<file path="src/rtl/gbf_refill_scheduler.sv">
// ---------------------------------------------------------------------------
// gbf_refill_scheduler
//
// Refills the four ping-pong global buffers of gbf_pe_array (actv buf1/buf2,
// wgt buf1/buf2) from one shared off-chip source stream. The block arbitrates
// round-robin between actv and wgt refill demand and issues one fetch request
// per buffer fill. It writes the returned beats into GBF port A one cycle
// after each accepted beat and tracks EMPTY/FILLING/FULL state per buffer for
// the gbf_controller handshakes.
//
// Ports:
//   clk, reset            clock, synchronous active-high reset
//   start, finish         layer start pulse (samples cfg_*), layer abort/end
//   cfg_actv_fills        actv buffer fills for the layer
//   cfg_wgt_fills         wgt buffer fills for the layer
//   cfg_beats             rows per fill (0 selects GBF_DEPTH)
//   *_need_data           per-buffer refill demand level from gbf_controller
//   req_valid/id/tile     fetch request (id: 0 actv1, 1 actv2, 2 wgt1, 3 wgt2)
//   req_ready             request accepted by the source
//   src_valid/data/ready  returned beat stream
//   gbf_wr_addr/data      shared port-A address and write data
//   *_en?a, *_we?a        per-buffer port-A enable and write enable
//   gbf_*_data_avail      sticky: buf1 of that type has been filled
//   gbf_*_buf?_ready      buffer is FULL
//   layer_done            one-cycle pulse when every fill of the layer is done
//
// Optional build macro GBF_REFILL_PERF_EN adds the saturating counters
// perf_src_stall (XFER cycles without src_valid) and perf_req_wait
// (REQ cycles without req_ready).
// ---------------------------------------------------------------------------
module gbf_refill_scheduler #(
  parameter int GBF_DATA_BITWIDTH = 256,
  parameter int GBF_ADDR_BITWIDTH = 5,
  parameter int GBF_DEPTH         = 32,
  parameter int TILE_CNT_BITWIDTH = 8
) (
  input  logic                         clk,
  input  logic                         reset,
  input  logic                         start,
  input  logic                         finish,
  input  logic [TILE_CNT_BITWIDTH-1:0] cfg_actv_fills,
  input  logic [TILE_CNT_BITWIDTH-1:0] cfg_wgt_fills,
  input  logic [GBF_ADDR_BITWIDTH:0]   cfg_beats,
  input  logic                         actv_gbf1_need_data,
  input  logic                         actv_gbf2_need_data,
  input  logic                         wgt_gbf1_need_data,
  input  logic                         wgt_gbf2_need_data,
  output logic                         req_valid,
  output logic [1:0]                   req_id,
  output logic [TILE_CNT_BITWIDTH-1:0] req_tile,
  input  logic                         req_ready,
  input  logic                         src_valid,
  input  logic [GBF_DATA_BITWIDTH-1:0] src_data,
  output logic                         src_ready,
  output logic [GBF_ADDR_BITWIDTH-1:0] gbf_wr_addr,
  output logic [GBF_DATA_BITWIDTH-1:0] gbf_wr_data,
  output logic                         actv_en1a,
  output logic                         actv_we1a,
  output logic                         actv_en2a,
  output logic                         actv_we2a,
  output logic                         wgt_en1a,
  output logic                         wgt_we1a,
  output logic                         wgt_en2a,
  output logic                         wgt_we2a,
  output logic                         gbf_actv_data_avail,
  output logic                         gbf_wgt_data_avail,
  output logic                         gbf_actv_buf1_ready,
  output logic                         gbf_actv_buf2_ready,
  output logic                         gbf_wgt_buf1_ready,
  output logic                         gbf_wgt_buf2_ready,
  output logic                         layer_done
`ifdef GBF_REFILL_PERF_EN
  ,
  output logic [31:0]                  perf_src_stall,
  output logic [31:0]                  perf_req_wait
`endif
);

  localparam int AW = GBF_ADDR_BITWIDTH;
  localparam int DW = GBF_DATA_BITWIDTH;
  localparam int TW = TILE_CNT_BITWIDTH;

  typedef enum logic [2:0] {S_IDLE, S_ARB, S_REQ, S_XFER, S_DONE} state_t;
  typedef enum logic [1:0] {B_EMPTY, B_FILLING, B_FULL} bstate_t;

  state_t        state_q;
  bstate_t       bst_q [4];
  logic [TW-1:0] actv_fills_q, wgt_fills_q, actv_iss_q, wgt_iss_q;
  logic [AW:0]   beats_q, beat_cnt_q;
  logic          actv_ptr_q, wgt_ptr_q, rr_q;
  logic [1:0]    tgt_q;
  logic [TW-1:0] req_tile_q;
  logic          req_valid_q, src_ready_q, layer_done_q;
  logic          wr_pend_q, wr_last_q;
  logic [AW-1:0] wr_addr_q;
  logic [DW-1:0] wr_data_q;
  logic          actv_avail_q, wgt_avail_q;
  logic [3:0]    need_prev_q;

  logic [3:0]    need_now, need_rise;
  logic          actv_elig, wgt_elig, pick_wgt, any_filling, all_issued;
  logic [1:0]    grant_id;
  logic [AW:0]   beats_eff, beats_m1;
  logic          beat_acc, last_acc, start_acc;

  always_comb begin
    need_now   = {wgt_gbf2_need_data, wgt_gbf1_need_data,
                  actv_gbf2_need_data, actv_gbf1_need_data};
    need_rise  = need_now & ~need_prev_q;
    actv_elig  = (actv_iss_q < actv_fills_q) && (bst_q[{1'b0, actv_ptr_q}] == B_EMPTY);
    wgt_elig   = (wgt_iss_q < wgt_fills_q) && (bst_q[{1'b1, wgt_ptr_q}] == B_EMPTY);
    // rr_q set means wgt holds priority on the next tie
    pick_wgt   = wgt_elig && (!actv_elig || rr_q);
    grant_id   = pick_wgt ? {1'b1, wgt_ptr_q} : {1'b0, actv_ptr_q};
    any_filling = 1'b0;
    for (int i = 0; i < 4; i++) begin
      if (bst_q[i] == B_FILLING) any_filling = 1'b1;
    end
    all_issued = (actv_iss_q >= actv_fills_q) && (wgt_iss_q >= wgt_fills_q);
    beats_eff  = (beats_q == '0) ? (AW+1)'(GBF_DEPTH) : beats_q;
    beats_m1   = beats_eff - (AW+1)'(1);
    beat_acc   = src_valid && src_ready_q;
    last_acc   = beat_acc && (beat_cnt_q == beats_m1);
    start_acc  = start && (state_q == S_IDLE);
  end

  always_ff @(posedge clk) begin
    if (reset) begin
      state_q      <= S_IDLE;
      actv_fills_q <= '0;
      wgt_fills_q  <= '0;
      actv_iss_q   <= '0;
      wgt_iss_q    <= '0;
      beats_q      <= '0;
      beat_cnt_q   <= '0;
      actv_ptr_q   <= 1'b0;
      wgt_ptr_q    <= 1'b0;
      rr_q         <= 1'b0;
      tgt_q        <= '0;
      req_tile_q   <= '0;
      req_valid_q  <= 1'b0;
      src_ready_q  <= 1'b0;
      layer_done_q <= 1'b0;
      wr_pend_q    <= 1'b0;
      wr_last_q    <= 1'b0;
      wr_addr_q    <= '0;
      wr_data_q    <= '0;
      actv_avail_q <= 1'b0;
      wgt_avail_q  <= 1'b0;
      need_prev_q  <= '0;
      for (int i = 0; i < 4; i++) bst_q[i] <= B_EMPTY;
    end else if (finish) begin
      // Abort: any half-written buffer is dropped and the pending write killed
      state_q      <= S_IDLE;
      req_valid_q  <= 1'b0;
      src_ready_q  <= 1'b0;
      layer_done_q <= 1'b0;
      wr_pend_q    <= 1'b0;
      wr_last_q    <= 1'b0;
      beat_cnt_q   <= '0;
      actv_avail_q <= 1'b0;
      wgt_avail_q  <= 1'b0;
      need_prev_q  <= need_now;
      for (int i = 0; i < 4; i++) bst_q[i] <= B_EMPTY;
    end else begin
      need_prev_q  <= need_now;
      wr_pend_q    <= 1'b0;
      layer_done_q <= 1'b0;
      for (int i = 0; i < 4; i++) begin
        if (bst_q[i] == B_FULL && need_rise[i]) bst_q[i] <= B_EMPTY;
      end
      // Buffer turns FULL the cycle after its last write strobe
      if (wr_pend_q && wr_last_q) begin
        bst_q[tgt_q] <= B_FULL;
        if (tgt_q == 2'd0) actv_avail_q <= 1'b1;
        if (tgt_q == 2'd2) wgt_avail_q  <= 1'b1;
      end
      case (state_q)
        S_IDLE: begin
          if (start_acc) begin
            actv_fills_q <= cfg_actv_fills;
            wgt_fills_q  <= cfg_wgt_fills;
            beats_q      <= cfg_beats;
            actv_iss_q   <= '0;
            wgt_iss_q    <= '0;
            actv_ptr_q   <= 1'b0;
            wgt_ptr_q    <= 1'b0;
            rr_q         <= 1'b0;
            actv_avail_q <= 1'b0;
            wgt_avail_q  <= 1'b0;
            state_q      <= S_ARB;
          end
        end
        S_ARB: begin
          if (actv_elig || wgt_elig) begin
            tgt_q           <= grant_id;
            bst_q[grant_id] <= B_FILLING;
            rr_q            <= !pick_wgt;
            if (pick_wgt) begin
              req_tile_q <= wgt_iss_q;
              wgt_iss_q  <= wgt_iss_q + TW'(1);
              wgt_ptr_q  <= !wgt_ptr_q;
            end else begin
              req_tile_q <= actv_iss_q;
              actv_iss_q <= actv_iss_q + TW'(1);
              actv_ptr_q <= !actv_ptr_q;
            end
            req_valid_q <= 1'b1;
            state_q     <= S_REQ;
          end else if (all_issued && !any_filling) begin
            layer_done_q <= 1'b1;
            state_q      <= S_DONE;
          end
        end
        S_REQ: begin
          if (req_ready) begin
            req_valid_q <= 1'b0;
            src_ready_q <= 1'b1;
            beat_cnt_q  <= '0;
            state_q     <= S_XFER;
          end
        end
        S_XFER: begin
          if (beat_acc) begin
            wr_pend_q <= 1'b1;
            wr_last_q <= last_acc;
            wr_addr_q <= beat_cnt_q[AW-1:0];
            wr_data_q <= src_data;
            if (last_acc) begin
              beat_cnt_q  <= '0;
              src_ready_q <= 1'b0;
              state_q     <= S_ARB;
            end else begin
              beat_cnt_q <= beat_cnt_q + (AW+1)'(1);
            end
          end
        end
        S_DONE: state_q <= S_IDLE;
        default: state_q <= S_IDLE;
      endcase
    end
  end

`ifdef GBF_REFILL_PERF_EN
  logic [31:0] stall_q, wait_q;

  always_ff @(posedge clk) begin
    if (reset || (start_acc && !finish)) begin
      stall_q <= '0;
      wait_q  <= '0;
    end else begin
      if (state_q == S_XFER && !src_valid && stall_q != '1) stall_q <= stall_q + 32'd1;
      if (state_q == S_REQ && !req_ready && wait_q != '1)   wait_q  <= wait_q + 32'd1;
    end
  end

  assign perf_src_stall = stall_q;
  assign perf_req_wait  = wait_q;
`endif

  assign req_valid   = req_valid_q;
  assign req_id      = tgt_q & {2{req_valid_q}};
  assign req_tile    = req_tile_q & {TW{req_valid_q}};
  assign src_ready   = src_ready_q;
  assign gbf_wr_addr = wr_addr_q;
  assign gbf_wr_data = wr_data_q;
  assign actv_en1a   = wr_pend_q && (tgt_q == 2'd0);
  assign actv_we1a   = actv_en1a;
  assign actv_en2a   = wr_pend_q && (tgt_q == 2'd1);
  assign actv_we2a   = actv_en2a;
  assign wgt_en1a    = wr_pend_q && (tgt_q == 2'd2);
  assign wgt_we1a    = wgt_en1a;
  assign wgt_en2a    = wr_pend_q && (tgt_q == 2'd3);
  assign wgt_we2a    = wgt_en2a;
  assign gbf_actv_data_avail = actv_avail_q;
  assign gbf_wgt_data_avail  = wgt_avail_q;
  assign gbf_actv_buf1_ready = (bst_q[0] == B_FULL);
  assign gbf_actv_buf2_ready = (bst_q[1] == B_FULL);
  assign gbf_wgt_buf1_ready  = (bst_q[2] == B_FULL);
  assign gbf_wgt_buf2_ready  = (bst_q[3] == B_FULL);
  assign layer_done  = layer_done_q;

endmodule

</file>
<file path="config.mk">
export PLATFORM = asap7
export DESIGN_NAME = gbf_refill_scheduler
export DESIGN_NICKNAME = d
export VERILOG_FILES = /design/src/rtl/gbf_refill_scheduler.sv
export SDC_FILE = /design/constraint.sdc
export NUM_CORES = 1
export LEC_CHECK = 0
export ABC_AREA = 1
export BUFFER_PORTS_ARGS = -buffer_cell BUFx2_ASAP7_75t_R
export CAP_MARGIN = 10
export CELL_PAD_IN_SITES_DETAIL_PLACEMENT = 1
export CELL_PAD_IN_SITES_GLOBAL_PLACEMENT = 1
export CORE_MARGIN = 0.5
export CORE_UTILIZATION = 36
export CORNER = BC
export CTS_CLUSTER_DIAMETER = 30
export DETAILED_ROUTE_END_ITERATION = 12
export GPL_TIMING_DRIVEN = 1
export PLACE_DENSITY = 0.87
export SYNTH_ARGS = -nofsm -noshare
export SYNTH_HDL_FRONTEND = slang
export SYNTH_SLANG_ARGS = --single-unit
</file>
<file path="constraint.sdc">
# times in ps, capacitances in fF
create_clock -name clk -period 230 [get_ports clk]
set_clock_uncertainty 15 [all_clocks]
set_input_delay 0 -clock clk [delete_from_list [all_inputs] [get_ports clk]]
set_output_delay 0 -clock clk [all_outputs]
set_load 1 [all_outputs]
</file>
==> results.cfg <==
[run_status]
status = finished with violations
violations = hold timing, setup timing

[power_and_ir_drop]
ir_drop_v = 0.00797
p_sw_share_pct = 26.3
power_density_nw_per_um2 = 13600
combPwrFrac_pct = 20.3
p_int_mw = 3.96
leakagePower_nw = 285
clkPwrFrac_pct = 37.2
p_switching_mw = 1.41
p_seq_share_pct = 42.5

[die]
row_count = 92
ioPinCount = 576
die_w_um = 26.0
die_h_um = 26.0
initial_core_util_pct = 36.4
die_area_sq_um = 678
coreArea_sq_um = 621

[final_layout]
synthToLayoutAreaGrowth_pct = 74.8
final_util_pct = 63.6
n_antenna_cell = 0
fin_cells = 3841
stdcell_area_sq_um = 395
fin_nets = 3931
drive_above_1_share_pct = 67.5

[routing]
finalWirelength_mm = 12.6
viasPerCell = 6.94
wl_m3_mm = 6.70
drt-m2-wl_mm = 3.30
dr.pass1.iters = 5
ant_nets = 0
drc_errors = 0
initialDrtViolationCount = 369
vias = 26667
wl_m4_mm = 1.23
wl_per_cell_um = 3.28

[sta]
maxSlewViolCount = 0
slew_headroom_pct = 67.7
worst_slack_ps = -31.3
setup_viol = 274
worst_pin_slew_ps = 103
setup_tns_ps = -2768
holdWs_ps = -42.7
finalHoldViolCount = 149
period_minus_slack_ps = 261
fmax_ghz = 3.83
rsz0062_at_grt = true
period_share_pct = 114

[setup_path]
path_class = reg2reg
cp_max_fo = 7
path_cells = XNOR2x1, AOI21x1, BUFx3, OAI21x1, NOR3x1, NOR2x2, BUFx6f, NOR2x1, BUFx6f, AO21x1, AOI21x1
end_kind = register
start_kind = register
arrival_ps = 301
cpMaxStageDelayCell = DFFHQNx2
required_ps = 270
slowest_delay_ps = 51

[placement]
gp_congestion = 0.611
postPlaceCellArea_sq_um = 280
hpwl_mm = 4.69
portBuffers = 575
dp.cells = 2564

[synth]
yosysUniqueCellTypes = 34
synth.avg_cell_area_sq_um = 0.127
ys.flop_type = DFFHQNx1
syn_nets = 2060
syn_area_sq_um = 226
postSynth.asyncResetShare_pct = 0
yosys_warnings = 1
synth_cells = 1772
yosysSeqAreaShare_pct = 44.2
ys_seq_elements = 342

[clock_tree]
ctsLongestPathBuffers = 3
cts_htree_levels = 1
clkTransAtPathRegs_ps = 21
clockRootBuffer = BUFx8
tritoncts.num_buffers = 20
cts_sinks = 342
clk_latency_ps = 74
cts_tree = built

[job]
max-cap-violations = 0

[global_routing]
grt_pass1_wl_mm = 12.0
grt_overflow = 0
grt_max_degree = 65
grtUsageTotal_pct = 14.0
grt_pass1_vias = 21289

[hold_path]
hold_class = in2reg
[critical path, delay by kind of cell (launching register included)]
family	cells	cell delay, ps
and+or+nand+nor	3	46
xor gates and xnor gates	1	26
DFF	1	51
AOI/OAI and AO/OA	4	50
buffers and inverters	3	51
[worst paths after layout]
check	start	end	slack, ps	depth (start not counted)
hold / removal	cfg_beats[3]	beats_q[3]$_SDFFE_PP0P_	-43	4
setup / recovery	actv_iss_q[7]$_SDFFE_PP0P_	req_tile_q[5]$_SDFFE_PP0P_	-31	11
hold reg to reg	wgt_ptr_q$_SDFFE_PP0P_	bst_q[3][1]$_SDFFE_PP0P_	29	2
setup reg to reg	actv_iss_q[7]$_SDFFE_PP0P_	req_tile_q[5]$_SDFFE_PP0P_	-31	11
[layout make-up]
type                    count  area [sq um]
flip-flops and latches    342          99.9
inverters                 350          15.7
clock inverters             7          1.39
fillers                  5047           226
repair buffers           1969           157
well taps                 184          5.37
multi-input cells         960           107
clock buffers              29          8.46
[registers in the layout, summed over array words and instances, names as in the netlist, 2 cells and up, named ones only]
signal        flops
tgt_q             2
bst_q             8
state_q           3
wgt_fills_q       8
wgt_iss_q         8
actv_iss_q        8
gbf_wr_addr       5
gbf_wr_data     256
actv_fills_q      8
beat_cnt_q        6
beats_q           6
need_prev_q       4
req_tile_q        8
[Yosys cell counts, types with 11 or more instances]
master / count / area (sq um)
AND3x1: 33 / 2.89
AOI21x1: 46 / 5.37
DFFHQNx1: 342 / 99.7
NAND3x1: 18 / 2.89
BUFx2: 105 / 7.65
OA211x2: 287 / 33.5
AO21x1: 18 / 1.57
OAI21x1: 44 / 5.13
XOR2x2: 18 / 2.89
NOR2x1: 92 / 8.05
NAND2x1: 332 / 29.0
INVx2: 11 / 0.642
INVx1: 336 / 14.7
AND2x2: 16 / 1.40
[metal layers]
metal,share of wire [%],track usage (%),up-vias
M1,-,-,9364
M2,26,27.0,14182
M3,53,32.7,2248
M4,9.7,3.47,837
M5,10,4.36,20
M6,0.048,0,16
M7,0.42,0,-
[through the flow]
stage          worst slack, ps  power (mW)
2_1_floorplan            -15.6        2.67
3_5_place_dp             -18.1        2.89
4_1_cts                  -22.5        5.01
5_1_grt                  -35.3        5.43
6_report                 -31.3        5.37
3_3_place_gp             -9.92        2.88
[cell usage in the layout, fill, tap and decap left out, types with 3 or more instances in the layout]
cell | Yosys | final
AOI21x1 | 46 | 46
BUFx24 | 0 | 4
AND3x1 | 33 | 31
NAND2x2 | 6 | 75
NAND3x2 | 1 | 4
NOR2x2 | 6 | 21
OA211x2 | 287 | 287
NAND3x1 | 18 | 15
BUFx12 | 0 | 3
AO22x1 | 3 | 3
BUFx16f | 0 | 21
DFFHQNx2 | 0 | 13
AOI22x1 | 6 | 6
XOR2x2 | 18 | 18
NAND2x1 | 332 | 263
BUFx2 | 105 | 1743
OAI22x1 | 4 | 4
AND2x2 | 16 | 16
BUFx3 | 8 | 130
AO21x1 | 18 | 18
DFFHQNx1 | 342 | 329
OR4x1 | 3 | 3
XNOR2x1 | 5 | 5
BUFx12f | 0 | 35
INVx3 | 3 | 4
INVx1 | 336 | 334
XOR2x1 | 3 | 3
NOR3x1 | 7 | 6
BUFx6f | 6 | 49
BUFx8 | 0 | 3
INVx2 | 11 | 11
XNOR2x2 | 4 | 4
NOR2x1 | 92 | 77
OAI21x1 | 44 | 44
BUFx4f | 1 | 8
[power groups by stage]
stage | combinational (mW) | clock [mW] | sequential [mW]
after global placement | 0.518 | 0 | 2.36
after detailed placement | 0.527 | 0 | 2.36
after CTS | 0.764 | 1.96 | 2.29
after global routing | 1.11 | 2.04 | 2.28
after floorplan | 0.308 | 0 | 2.36
final | 1.09 | 2.00 | 2.28
[repair_timing]
item                                    in CTS  in global routing
setup buffers                               16                 31
hold buffers                               524                641
resized for setup                           35                185
hold endpoints to repair                   339                336
gates cloned                                 2                 33
endpoints found under the setup margin      77                301
pin swaps                                   32                 45
[kinds of logic after synthesis]
kind of cell | after synthesis | share of synthesized area, %
compound gates | 412 | 21.2
xor+xnor | 30 | 2.18
buf+inv | 470 | 11.0
flops | 342 | 44.2
simple gates | 518 | 21.4
No activity file was read; power rests on OpenSTA's default activity.
